**src/rtl/axil_write_queue.sv**
```systemverilog
// Generic circular FIFO with wrap-bit pointers and a combinational head read.
// Latency: an entry pushed at edge N is visible at the head after edge N.
// Backpressure: push must be qualified with !full by the caller; no bypass.
module axil_wq_fifo #(
  parameter int WIDTH = 8,
  parameter int DEPTH = 4
) (
  input  logic                     clk,
  input  logic                     rst,
  input  logic                     push,
  input  logic [WIDTH-1:0]         push_dat,
  input  logic                     pop,
  output logic [WIDTH-1:0]         head_dat,
  output logic [$clog2(DEPTH):0]   count,
  output logic                     full,
  output logic                     empty
);
  localparam int AW = $clog2(DEPTH);
  localparam logic [AW:0] PTR_ONE = 1;
  localparam logic [AW:0] PTR_FULL = DEPTH;

  logic [WIDTH-1:0] mem [DEPTH];
  logic [AW:0]      wr_ptr;
  logic [AW:0]      rd_ptr;

  always_ff @(posedge clk) begin
    if (rst) begin
      wr_ptr <= '0;
      rd_ptr <= '0;
    end else begin
      if (push) wr_ptr <= wr_ptr + PTR_ONE;
      if (pop)  rd_ptr <= rd_ptr + PTR_ONE;
    end
  end

  // Storage carries no reset; only the pointers define validity.
  always_ff @(posedge clk) begin
    if (push) mem[wr_ptr[AW-1:0]] <= push_dat;
  end

  assign head_dat = mem[rd_ptr[AW-1:0]];
  assign count    = wr_ptr - rd_ptr;
  assign full     = (count == PTR_FULL);
  assign empty    = (count == '0);
endmodule

// Queues AXI-lite write requests and issues them one at a time to the write handler.
// Latency: request accepted at edge P pops at P+1; start_write is high from P+1 to P+2.
// Backpressure: req_ready = !full; issue waits for write_ready, WAIT is bounded by TIMEOUT.
module axil_write_queue #(
  parameter int DATA_WIDTH = 32,
  parameter int ADDR_WIDTH = 5,
  parameter int DEPTH      = 4,
  parameter int TIMEOUT    = 64
) (
  input  logic                    clk,
  input  logic                    rst,
  input  logic                    req_valid,
  output logic                    req_ready,
  input  logic [ADDR_WIDTH-1:0]   req_addr,
  input  logic [DATA_WIDTH-1:0]   req_data,
  output logic [ADDR_WIDTH-1:0]   write_addr,
  output logic [DATA_WIDTH-1:0]   write_data,
  output logic                    start_write,
  input  logic                    write_ready,
  output logic [$clog2(DEPTH):0]  count,
  output logic                    busy,
  output logic                    done,
  output logic                    timeout_err
);
  localparam int TW = $clog2(TIMEOUT) + 1;
  localparam logic [TW-1:0] T_LAST = TIMEOUT - 1;
  localparam logic [TW-1:0] T_ONE  = 1;

  typedef struct packed {
    logic [ADDR_WIDTH-1:0] addr;
    logic [DATA_WIDTH-1:0] dat;
  } wr_req_t;

  typedef enum logic [1:0] {IDLE, ISSUE, WAIT} state_t;

  state_t  state_q, state_d;
  wr_req_t push_req, head_req;
  logic    full, empty, push, pop;
  logic    done_d, err_set, tcnt_clr, tcnt_inc;
  logic [TW-1:0] tcnt;

  assign req_ready = !full;
  assign push      = req_valid && req_ready;
  assign push_req  = '{addr: req_addr, dat: req_data};
  assign busy      = (state_q != IDLE);

  axil_wq_fifo #(.WIDTH($bits(wr_req_t)), .DEPTH(DEPTH)) u_fifo (
    .clk      (clk),
    .rst      (rst),
    .push     (push),
    .push_dat (push_req),
    .pop      (pop),
    .head_dat (head_req),
    .count    (count),
    .full     (full),
    .empty    (empty)
  );

  always_comb begin
    state_d  = state_q;
    pop      = 1'b0;
    done_d   = 1'b0;
    err_set  = 1'b0;
    tcnt_clr = 1'b0;
    tcnt_inc = 1'b0;
    case (state_q)
      IDLE: begin
        if (!empty && write_ready) begin
          pop     = 1'b1;
          state_d = ISSUE;
        end
      end
      // Handler samples start_write on this edge; its ready drops one cycle later.
      ISSUE: begin
        tcnt_clr = 1'b1;
        state_d  = WAIT;
      end
      WAIT: begin
        if (write_ready) begin
          done_d  = 1'b1;
          state_d = IDLE;
        end else if (tcnt == T_LAST) begin
          err_set = 1'b1;
          state_d = IDLE;
        end else begin
          tcnt_inc = 1'b1;
        end
      end
      default: state_d = IDLE;
    endcase
  end

  always_ff @(posedge clk) begin
    if (rst) begin
      state_q     <= IDLE;
      start_write <= 1'b0;
      done        <= 1'b0;
      timeout_err <= 1'b0;
      write_addr  <= '0;
      write_data  <= '0;
      tcnt        <= '0;
    end else begin
      state_q     <= state_d;
      start_write <= pop;
      done        <= done_d;
      if (pop) begin
        write_addr <= head_req.addr;
        write_data <= head_req.dat;
      end
      if (err_set)       timeout_err <= 1'b1;
      if (tcnt_clr)      tcnt <= '0;
      else if (tcnt_inc) tcnt <= tcnt + T_ONE;
    end
  end
endmodule
```
**config.mk**
```make
export PLATFORM = asap7
export DESIGN_NAME = axil_write_queue
export DESIGN_NICKNAME = d
export VERILOG_FILES = /design/src/rtl/axil_write_queue.sv
export SDC_FILE = /design/constraint.sdc
export NUM_CORES = 1
export LEC_CHECK = 0
export ABC_AREA = 0
export ABC_CLOCK_PERIOD_IN_PS = 670
export BUFFER_PORTS_ARGS = -buffer_cell BUFx2_ASAP7_75t_R
export CAP_MARGIN = 5
export CORE_MARGIN = 1
export CORE_UTILIZATION = 35
export CORNER = WC
export DETAILED_ROUTE_END_ITERATION = 8
export PLACE_DENSITY = 0.61
export SETUP_SLACK_MARGIN = 2.0
export SLEW_MARGIN = 20
export SYNTH_ARGS = -nofsm -noshare
export SYNTH_HDL_FRONTEND = slang
export SYNTH_SLANG_ARGS = --single-unit
```
**constraint.sdc**
```tcl
# times in ps, capacitances in fF
create_clock -name clk -period 670 [get_ports clk]
set_clock_uncertainty 20 [all_clocks]
set_input_delay 0 -clock clk [delete_from_list [all_inputs] [get_ports clk]]
set_output_delay 0 -clock clk [all_outputs]
set_load 2 [all_outputs]
```
* Yosys cells after proc, flatten, opt, wreduce, memory -nomap -nowiden
Memories as Yosys holds them, arrays and structs flattened. A register that Yosys moved wholly into a read port is not among the register bits.
Cells that the tools add are included.
** Storage, ports and cells
- Register bits :: 18
- Bits in writable memories :: 148
- Input bits :: 41
- Output and inout port bits :: 45
- Logic and storage cells :: 45
- Memories :: 1
** Cells by class
- Add/subtract/negate cells :: 4
- Eq/ne operators :: 6
- Muxes and demuxes :: 16
- Bitwise gates (word level) :: 1
- Reduce and logical (&&, ||, !) cells :: 10
** Memories
- u_fifo.mem :: words 4, bits a word 37, rd ports 1, clocked after Yosys merged registers in 1, wr ports 1, line 22 : logic [WIDTH-1:0] mem [DEPTH];
** Operators with widths (number)
- $mux 1 :: 12
- $add 7x1->7 const B :: 1
- $eq 7x6->1 const B :: 1
- $add 3x1->3 const B :: 2
- $mux 2 :: 3
- $pmux 2 s3 :: 1
- $reduce_or 2->1 :: 2
- $eq 3x3->1 const B :: 1
- $logic_not 3->1 :: 1
- $ne 3x3->1 const B :: 1
- $sub 3x3->3 :: 1
- $eq 2x1->1 const B :: 1
- $eq 2x2->1 const B :: 1
- $logic_and 1x1->1 :: 2
- $logic_not 1->1 :: 2
- $logic_not 2->1 :: 1
- $ne 2x2->1 const B :: 1
- $reduce_and 2->1 :: 1
- $reduce_bool 2->1 :: 1
- $not 1->1 :: 1

* Depth between registers and ports, before layout
Gate-level depths: netlist of the first run.
- Word-level depth :: 6
- Depth in mapped cells :: 12
- Gate-level depth less buffers :: 9

* By module
From an unflattened synthesis of the first run, not the netlist that was laid out.
** Second synthesis, totals
- Cell total of the unflattened synthesis :: 1131
- Area, all modules :: 141.091 um2
** By module, submodules not included
- axil_wq_fifo :: instances 1, cells each 867, area each 108.431 um2, seq. area each 45.490 um2
- axil_write_queue :: instances 1, cells each 264, area each 32.659 um2, seq. area each 14.288 um2

* Worst setup path after synthesis of the first run
Ideal clock, no wire load.
- Path type :: register to register
- From :: reg u_fifo.rd_ptr[0]
- To :: mem u_fifo.mem[3][27] (netlist bit)
- Setup time :: 28.9 ps
- Arrival :: 538.9 ps
- Required time :: 621.1 ps
- Slack :: 82.2 ps
- Cell stages (with the launch flop) :: 12
- Path buffers :: 3
- Clock period less this slack :: 587.8 ps
- Cell sequence :: DFFHQNx1 > INVx1 > BUFx2 > NAND2x1 > FAx1 > XNOR2x1 > XOR2x2 > INVx2 > AOI211x1 > BUFx3 > BUFx2 > AO21x1
** On the way
- Word-level cells in the longest chain between the ends :: 6
** Ends and longest elaborated chain
- start: declaration :: line 24 : logic [AW:0] rd_ptr;
- start signal: assignment :: line 32 : if (pop) rd_ptr <= rd_ptr + PTR_ONE;
- $sub 3x3->3 :: line 42 : assign count = wr_ptr - rd_ptr;
- net count[2] :: line 66 : output logic [$clog2(DEPTH):0] count,
- $eq 3x3->1 :: line 43 : assign full = (count == PTR_FULL);
- $logic_not 1->1 :: line 88 : assign req_ready = !full;
- $logic_and 1x1->1 :: line 89 : assign push = req_valid && req_ready;
- $mux 1 :: line 38 : if (push) mem[wr_ptr[AW-1:0]] <= push_dat;
- $mux 1 (not written as such) :: line 38
- end: declaration :: line 22
The timed path passes the listed nets, and every way through them passes these cells.

* Worst setup path after layout of the first run
- From :: reg u_fifo.rd_ptr[0]
- To :: mem u_fifo.mem[1][8] (netlist bit)
** On the way
- Word-level cells in the longest chain between the ends :: 6
** Ends and longest elaborated chain (line)
- $sub 3x3->3 :: 42
- $eq 3x3->1 :: 43
- $logic_not 1->1 :: 88
- $logic_and 1x1->1 :: 89
- $mux 1 :: 38
- $mux 1 (not written as such) :: 38
No other way between the ends.

==> flow_summary_export.csv, run 1 <==
group,metric,value,unit
setup_path,crit_start,"u_fifo.rd_ptr[0]",
sta,layout_min_cycle_time,625,ps
yosys,yosysWarnings,1,
pwr,p_per_area,9050,nW/um^2
setup_path,criticalPathCategory,"reg -> reg",
routing,wl_m3,1160,um
finish,drive_gt1_share,38.8,%
sta,hold_viol_final,0,
floorplanning,start_util,35.6,%
cts,cts_buffers,26,
sta,fin_crit_sh,93.3,%
min_path,hold_class,"in -> reg",
setup_path,endpoint,"u_fifo.mem[1][8]",
yosys,avgSynthCellArea,0.126,um^2
routing,drt-m2-wl,1050,um
sta,maxSlewHeadroom,25.1,%
setup_path,end_kind,"register",
setup_path,critPathArrivalTime,734,ps
global_route,grt_pass1_wl,4010,um
sta,tightest_slew,240,ps
cts,root_buffer,"BUFx4",
yosys,synth.distinct_cells,25,
cts,clkLatencyLatePin,141,ps
place,dpl-instance-area,135,um^2
global_route,grt_pass1_vias,8574,
yosys,syn-num-nets,1065,
floorplanning,fp.dieArea,448,um^2
sta,drv_slew,0,
floorplanning,fp.dieW,21.2,um
setup_path,startpoint_type,"register",
floorplanning,placementRows,70,
yosys,synth_cells,1023,
routing,detail-route-antenna-nets,0,
yosys,synthAdderAreaFrac,0.159,%
finish,area_growth,24.0,%
place,hpwl,1450,um
yosys,yosysTopAreaCell,"DFFHQNx1",
yosys,synth_compound_area_share,18.9,%
cts,cts.sinks,203,
routing,finalWirelength,2470,um
setup_path,r2r-start,"u_fifo.rd_ptr[0]",
floorplanning,io_pins,86,
sta,max_clock_freq,1.60,GHz
cts,path_clk_slew,23,ps
global_route,track_usage,6.61,%
routing,drtIter0Drc,196,
routing,wire_per_inst,1.68,um
sta,grt_setup_unrepaired,"false",
yosys,synth-xor-area-share,1.01,%
setup_path,worst_ep_required_time,779,ps
yosys,synth_top_area_share,46.1,%
place,gp_congestion,0.520,
routing,vias_per_cell,6.21,
yosys,yosys-top-cells-area,"DFFHQNx1 (46%), NAND2x1 (10%), AO21x1 (7.8%)",
finish,antennaDiodeCount,0,
pwr,leakage,1850,nW
routing,wl_m4,171,um
global_route,grt_overflow,0,
finish,fin_area,159,um^2
yosys,synth_comb_area_leader,"simple AND/OR/NAND/NOR gates",
cts,htree_levels,1,
setup_path,rr_endpoint,"u_fifo.mem[1][8]",
routing,drc_errors,0,
yosys,synth-simple-area-share,25.3,%
yosys,synth_seq_area_share,46.1,%
yosys,ys_seq_elements,203,
place,io_buffers,85,
global_route,grt_max_degree,97,
cts,cts_tree,"done",
routing,vias,9151,
setup_path,r2r_cells,8,
routing,first_pass_iters,4,
pwr,ir_drop,2.86,mV
setup_path,r2r_slack,45,ps
sta,finalSetupTns,0,ps
floorplanning,core,361,um^2
status,status,"complete, no violations",
run,timing.max_cap.violations,0,
finish,fillers,1866,
finish,nets,1355,
setup_path,critPathMaxFanout,40,
sta,setup_viol,0,
yosys,syn_area,129,um^2
floorplanning,dieHeight,21.2,um
cts,cts_buffer_depth,3,
==> timing repair <==
action | in CTS | in global routing
endpoints found under the hold margin | 192 | 8
hold buffers | 226 | 4
resized for setup | 0 | 0
setup buffers | 0 | 0
==> layout by cell type (no fill, tap or decap), drive strengths merged, types with 5 or more instances in the layout <==
cell type  netlist  layout
AND2             7       7
AND3            48      48
AO21           115     115
BUF             71     380
DFFHQN         203     203
INV            128     129
NAND2          154     154
NOR2           115     115
OA21            40      40
OA211           76      76
OAI21            5       5
OR3             42      42
XNOR2            7       7
==> routing by layer <==
metal | track usage, % | part of all wire [%] | vias to the layer above
M5 | 1.57 | 3.4 | 0
M2 | 15.4 | 43 | 4863
M3 | 13.4 | 47 | 325
M1 | - | - | 3882
M4 | 1.77 | 6.9 | 81
M6 | 0 | 0 | 0
M7 | 0 | 0 | -
==> through the flow <==
stage                     std cells  total power, mW  hold slack [ps]  utilization, %  setup WS [ps]
after global routing           1473             1.50            0.165            44.1           15.4
after floorplan                1023             1.09            -28.7               -           82.2
after global placement         1193             1.17             19.7            37.4           72.9
final                          1473             1.44             7.26            44.1           44.9
after CTS                      1467             1.45             1.40            43.8           45.7
after detailed placement       1193             1.17             20.0            37.4           64.8
==> synth_stat cells, drive strengths merged <==
master	count
OR4	2
OAI21	5
XNOR2	7
NAND2	154
FA	1
AOI211	2
NOR2	115
OA211	76
AND2	7
DFFHQN	203
AO22	1
OA21	40
OR3	42
BUF	71
AND3	48
AOI21	2
AO21	115
XOR2	1
OR2	1
INV	128
AND4	2
==> critical path: stages, from the launching register on <==
cell      delay, ps
DFFHQNx2         86
BUFx2           125
XNOR2x2          92
AND2x2           44
AOI211x1         30
BUFx3            97
NOR2x1           39
AO21x1           39
BUFx2            29
==> sequential cells by signal (all words and copies together) (netlist names) <==
register       count
start_write        1
u_fifo.wr_ptr      3
tcnt               7
write_data        32
state_q            2
write_addr         5
timeout_err        1
done               1
u_fifo.mem       148
u_fifo.rd_ptr      3
==> worst min-delay path by stage <==
stage / cells past startpoint / from / to / slack (ps)
global route: 7 / req_data[19] / u_fifo.mem[1][19] / 0.2
detailed placement: 2 / rst / timeout_err / 20
floorplan: 1 / rst / timeout_err / -29
CTS: 7 / req_data[20] / u_fifo.mem[3][20] / 1
finish: 7 / req_data[17] / u_fifo.mem[1][17] / 7
global placement: 2 / rst / timeout_err / 20
==> logic make-up after synthesis <==
group,after synthesis
AND/OR/NAND/NOR,371
AO/OA/AOI/OAI,241
flip-flops,203
buffers and inverters,199
XOR/XNOR,8
adder cells (fa/ha/maj),1
==> layout make-up <==
class	instances	area, um^2	area share (%)
flip-flops and latches	203	59.2	37.2
multi-input cells	621	58.3	36.6
repair buffers	333	25.1	15.8
clock buffers	47	6.84	4.29
inverters	128	5.64	3.54
well taps	140	4.08	2.56
clock inverters	1	0.0729	0.0458
==> where the power goes <==
group          total [mW]  internal, mW  leakage [nW]  switching (mW)
Clock               0.247         0.147           125           0.100
Sequential          0.633         0.533           613          0.0994
Combinational       0.562         0.317          1110           0.244
Total                1.44         0.997          1850           0.443
(Power assumes the default switching activity.)
==> run 2, diff against run 1 <==
Settings changed: CORE_MARGIN 1 to 2, PLACE_DENSITY 0.61 to default, PLACE_DENSITY_LB_ADDON from default to 0.12.
==> run 2 against run 1 <==
Net effect:
- global-route usage is 0.52 points lower
- hold slack better by 0.80 ps
- final cell count grew 0.81%
- combinational power is 2% higher
- largest cell class unchanged
- sequential share of layout area is 0.15 points lower
- count of clock-buffer cells in the layout is 1 lower
- sequential power barely moved
==> flow_summary_export.csv, run 2 (synthesized netlist as in run 1, its figures left out) <==
group,metric,value,unit
status,status,"complete, no violations",
setup_path,cp_top_family,"simple AND/OR/NAND/NOR gates",
pwr,leakage,1850,nW
routing,drtIter0Drc,173,
cts,cts.sinks,203,
finish,fillers,1953,
min_path,hold_end,"u_fifo.mem[1][34]",
routing,vias_per_cell,6.17,
sta,setup_viol,0,
setup_path,startpoint_type,"register",
place,place_ws,103,ps
cts,cts_buffers,27,
setup_path,worst_ep_required_time,780,ps
place,hpwl,1620,um
sta,hold_viol_final,0,
finish,layout_common_cells,"BUFx2 (341), DFFHQNx1 (201), NAND2x1 (154), INVx1 (125)",
finish,nets,1369,
setup_path,criticalPathCategory,"reg -> reg",
pwr,p_per_area,9070,nW/um^2
sta,layout_min_cycle_time,593,ps
setup_path,r2r-start,"u_fifo.wr_ptr[0]",
routing,wire_per_inst,1.83,um
routing,drt-m2-wl,1250,um
setup_path,crit_cells,8,
finish,final_common_cell,"BUFx2",
place,placed_cells,1193,
cts,htree_levels,1,
sta,max_clock_freq,1.69,GHz
floorplanning,fp.dieArea,536,um^2
cts,post-cts-setup-buffers,0,
setup_path,rr_endpoint,"u_fifo.mem[3][13]",
pwr,ir_drop,2.84,mV
global_route,grt_pass1_wl,4360,um
sta,grt_setup_unrepaired,"false",
global_route,grt_pass1_vias,8744,
cts,path_clk_slew,23,ps
cts,cts_hold_buf,243,
global_route,track_usage,6.09,%
setup_path,critPathSlowestCell,"FAx1",
min_path,hold_depth,7,
finish,postLayoutCoreUtil,44.4,%
min_path,worstHoldStart,"req_addr[2]",
run,timing.max_cap.violations,0,
finish,instances_no_fill,1485,
setup_path,critical_path_buf_inv_count,2,
routing,drc_errors,0,
setup_path,r2r_slack,77,ps
cts,cts_resized,0,
sta,finalSetupTns,0,ps
place,gp_congestion,0.524,
floorplanning,fp.dieW,23.2,um
finish,drive_gt1_share,39.3,%
routing,wl_m3,1240,um
finish,largest_register_ff_count,148,
floorplanning,placementRows,70,
routing,vias,9156,
floorplanning,core,360,um^2
floorplanning,dieHeight,23.2,um
sta,tightest_slew,225,ps
cts,root_buffer,"BUFx4",
place,io_buffers,85,
setup_path,critPathArrivalTime,703,ps
cts,cts_tree,"done",
cts,cts_buffer_depth,3,
routing,finalWirelength,2720,um
sta,maxSlewHeadroom,29.7,%
sta,drv_slew,0,
setup_path,max_stage_delay,108,ps
setup_path,end_kind,"register",
sta,setup_ws,77.1,ps
finish,antennaDiodeCount,0,
global_route,grt_max_degree,77,
routing,first_pass_iters,4,
floorplanning,io_pins,86,
setup_path,r2r_cells,8,
setup_path,critPathMaxFanout,38,
routing,detail-route-antenna-nets,0,
sta,fin_crit_sh,88.5,%
routing,wl_m4,145,um
floorplanning,start_util,35.7,%
finish,area_growth,24.4,%
cts,clkLatencyLatePin,142,ps
setup_path,crit_chain,"NAND2x1 -> FAx1 -> AND2x2 -> AOI211x1 -> BUFx5 -> NOR2x1 -> AO21x1 -> BUFx2",
global_route,grt_overflow,0,
min_path,hold_class,"in -> reg",
## run 2: cell types whose count changed in the layout (fill, tap and decap cells not counted), sizes merged
cell,change
BUF,+12
## run 2: power by group
part / switching [mW] / total [mW] / internal (mW) / leakage [nW]
registers: 0.0991 / 0.633 / 0.533 / 613
logic: 0.248 / 0.574 / 0.325 / 1120
clock network: 0.101 / 0.243 / 0.142 / 121
total: 0.448 / 1.45 / 1.00 / 1850
## run 2: worst max-delay path by stage
stage | start | end
2_1_floorplan | u_fifo.rd_ptr[0] | u_fifo.mem[3][27]
3_3_place_gp | u_fifo.wr_ptr[1] | u_fifo.rd_ptr[0]
3_5_place_dp | u_fifo.wr_ptr[1] | write_data[11]
4_1_cts | u_fifo.wr_ptr[0] | u_fifo.mem[0][19]
5_1_grt | u_fifo.wr_ptr[1] | u_fifo.mem[3][12]
6_report | u_fifo.wr_ptr[0] | u_fifo.mem[3][13]
## run 2: routing by layer
layer	part of all wire [%]	track usage, %	vias to the layer above
M4	5.3	1.38	81
M6	0	0	0
M3	45	12.0	258
M7	0	0	-
M2	46	14.8	4909
M1	-	-	3908
M5	3.3	1.43	0
## run 2: layout make-up
| cell class | instances | area, um^2 | area share [%] |
|---|---|---|---|
| Timing Repair Buffer | 346 | 25.9 | 16.2 |
| Tap cell | 140 | 4.08 | 2.55 |
| Sequential cell | 203 | 59.2 | 37.0 |
| Inverter | 128 | 5.64 | 3.53 |
| Clock buffer | 46 | 6.63 | 4.15 |
| Clock inverter | 1 | 0.0729 | 0.0456 |
| Multi-Input combinational cell | 621 | 58.3 | 36.5 |
## run 2: per-stage QoR
| stage | power, mW | hold slack (ps) | area, um^2 |
|---|---|---|---|
| 2_1_floorplan | 1.09 | -28.7 | 129 |
| 3_3_place_gp | 1.18 | 20.6 | 135 |
| 3_5_place_dp | 1.18 | 21.0 | 135 |
| 4_1_cts | 1.46 | 0.390 | 160 |
| 5_1_grt | 1.52 | 0.00240 | 160 |
| 6_report | 1.45 | 8.07 | 160 |
## run 2: worst register-to-register path, stage delays in order, from the launching register on
cell and delay (ps):
DFFHQNx1 105, NAND2x1 42, FAx1 109, AND2x2 66, AOI211x1 37, BUFx5 83
NOR2x1 53, AO21x1 37, BUFx2 30
==> run 3, diff against run 2 <==
Settings changed: SYNTH_HIERARCHICAL from default to 1, SYNTH_MINIMUM_KEEP_SIZE from default to 0.
==> run 3 against run 2 <==
Net effect:
- die area is 8.1% higher
- routed wire length increased by 22%
- total power decreased by 0.19%
- largest power group unchanged
- combinational power increased by 3.8%
- final cell count increased by 4.6%
- design area up 4.4%
- highest routed layer unchanged
- area after synthesis is 9.8% higher
- first-iteration DRC count rose by 25%
==> flow_summary_export.csv, run 3 <==
group,metric,value,unit
yosys,yosysTopAreaCell,"DFFHQNx1",
setup_path,critPathMaxFanout,28,
place,dpl-instance-area,142,um^2
finish,fillers,2087,
routing,drt-m2-wl,1530,um
status,status,"complete, no violations",
setup_path,r2r_cells,10,
global_route,grt_pass1_wl,5110,um
finish,final_common_cell,"BUFx2",
cts,root_buffer,"BUFx4",
global_route,grt_pass1_vias,9517,
setup_path,critPathArrivalTime,737,ps
yosys,synth.most_common_cell,"DFFHQNx1",
setup_path,worst_ep_required_time,782,ps
place,io_buffers,85,
setup_path,criticalPathCategory,"reg -> reg",
yosys,synth_cells,1131,
routing,detail-route-antenna-nets,0,
cts,cts_tree,"done",
floorplanning,core,394,um^2
finish,postLayoutCoreUtil,42.4,%
routing,drc_errors,0,
sta,hold_viol_final,0,
floorplanning,io_pins,86,
place,placed_cells,1264,
routing,drtIter0Drc,217,
yosys,syn_area,141,um^2
cts,path_clk_slew,23,ps
global_route,grt_overflow,0,
finish,drive_gt1_share,48.0,%
floorplanning,start_util,35.8,%
sta,finalSetupTns,0,ps
sta,layout_min_cycle_time,625,ps
finish,multi_input_comb_area,61.1,um^2
pwr,leakage,1990,nW
setup_path,end_kind,"register",
floorplanning,fp.dieW,24.1,um
cts,cts_resized,0,
yosys,async_flop_share,0,%
min_path,hold_depth,7,
routing,vias_per_cell,6.72,
finish,area_growth,18.3,%
finish,antennaDiodeCount,0,
finish,register_area,59.9,um^2
min_path,hold_class,"in -> reg",
pwr,p_per_area,8670,nW/um^2
cts,htree_levels,1,
routing,wl_m4,203,um
cts,cts_buffer_depth,3,
finish,largest_register_ff_count,148,
floorplanning,placementRows,73,
sta,grt_setup_unrepaired,"false",
yosys,avgSynthCellArea,0.125,um^2
yosys,ys_seq_elements,205,
finish,fin_area,167,um^2
pwr,ir_drop,1.77,mV
place,hpwl,1990,um
place,gp_congestion,0.535,
finish,layout_common_cells,"BUFx2 (349), DFFHQNx1 (201), INVx1 (165), OA21x2 (111), AO21x1 (98)",
sta,drv_slew,0,
yosys,synth_common_cells,"DFFHQNx1 (205), INVx1 (168), OA21x2 (111), AO21x1 (98), BUFx2 (82)",
cts,cts_buffers,28,
floorplanning,fp.dieArea,580,um^2
yosys,synth_top_flop_cell,"DFFHQNx1",
finish,instances_no_fill,1554,
run,timing.max_cap.violations,0,
yosys,synth.distinct_cells,30,
cts,post-cts-setup-buffers,0,
sta,max_clock_freq,1.60,GHz
routing,vias,10400,
global_route,track_usage,6.67,%
setup_path,startpoint_type,"register",
yosys,syn-num-nets,1173,
yosys,synth_seq_area_share,42.4,%
yosys,synth_top_area_share,42.4,%
floorplanning,dieHeight,24.1,um
global_route,grt_max_degree,116,
cts,clkLatencyLatePin,146,ps
finish,nets,1432,
routing,wire_per_inst,2.13,um
sta,tightest_slew,242,ps
cts,cts.sinks,205,
sta,fin_crit_sh,93.3,%
routing,finalWirelength,3310,um
routing,first_pass_iters,4,
sta,maxSlewHeadroom,24.4,%
yosys,yosysWarnings,33,
routing,wl_m3,1470,um
sta,setup_viol,0,
yosys,yosys-top-cells-area,"DFFHQNx1 (42%), OA21x2 (8.0%), OA211x2 (6.3%)",
[run 3: changes by cell type in the layout (fill, tap and decap cells not counted), sizes merged, moves of 14 or more]
| cell | previous run | this run |
|---|---|---|
| AND4 | 2 | 39 |
| AND3 | 48 | 9 |
| OR2 | 1 | 38 |
| OA21 | 40 | 111 |
| NAND2 | 154 | 81 |
| INV | 129 | 174 |
| OR4 | 2 | 45 |
| BUF | 392 | 406 |
| NOR2 | 115 | 41 |
[run 3: timing repair]
item,4_1_cts,5_1_grt
setup endpoints to repair,0,0
hold buffers,237,3
endpoints found under the hold margin,168,3
[run 3: final timing paths]
check             slack (ps)              from           endpoint
setup reg to reg          45  u_fifo/rd_ptr[0]     write_data[11]
hold / removal            11      req_data[27]  u_fifo/mem[0][27]
setup / recovery          45  u_fifo/rd_ptr[0]     write_data[11]
hold reg to reg           77           tcnt[0]            tcnt[0]
[run 3: power breakdown]
group          switching [mW]  total, mW  leakage, nW  internal, mW
Sequential             0.0669      0.605          607         0.537
Combinational           0.260      0.596         1260         0.334
Clock                   0.104      0.247          121         0.143
[run 3: kinds of logic (layout without fill, tap and decap cells)]
family | Yosys count | after routing | share of synthesized area (%)
DFF | 205 | 205 | 42.4
and+or+nand+nor | 303 | 303 | 19.9
xor gates and xnor gates | 5 | 5 | 0.568
adders and majority gates | 1 | 1 | 0.145
AOI/OAI and AO/OA | 314 | 314 | 22.8
buffers and inverters | 303 | 580 | 14.3
[run 3: metal layers]
metal  share of wire, %  GRT usage, %
M7                    0             0
M6                    0             0
M5                  3.3          1.68
M4                  6.1          1.69
M3                   44          12.5
M2                   46          16.6
[run 3: through the flow]
step | setup WS [ps] | total power [mW] | hold slack, ps
detailed placement | 47.9 | 1.19 | 24.9
CTS | 39.4 | 1.46 | 0.0660
global placement | 52.2 | 1.19 | 24.6
floorplan | 7.09 | 1.14 | -28.7
finish | 45.0 | 1.45 | 10.7
global route | 18.0 | 1.51 | 0.704
[run 3: area by class of cell]
type                       count  area share, %
clock buffer                  47           4.01
clock inverter                 1         0.0437
inverter                     173           4.63
multi-input combinational    623           36.6
sequential                   205           35.9
tap                          146           2.55
timing repair buffer         359           16.3
[run 3: critical path, stage by stage (launching register included)]
cell	delay (ps)
DFFHQNx1	80
INVx1	35
NAND2x1	24
FAx1	37
XNOR2x2	65
XNOR2x2	48
NOR2x1	22
OR4x1	74
BUFx2	85
OR2x2	58
OA211x2	53
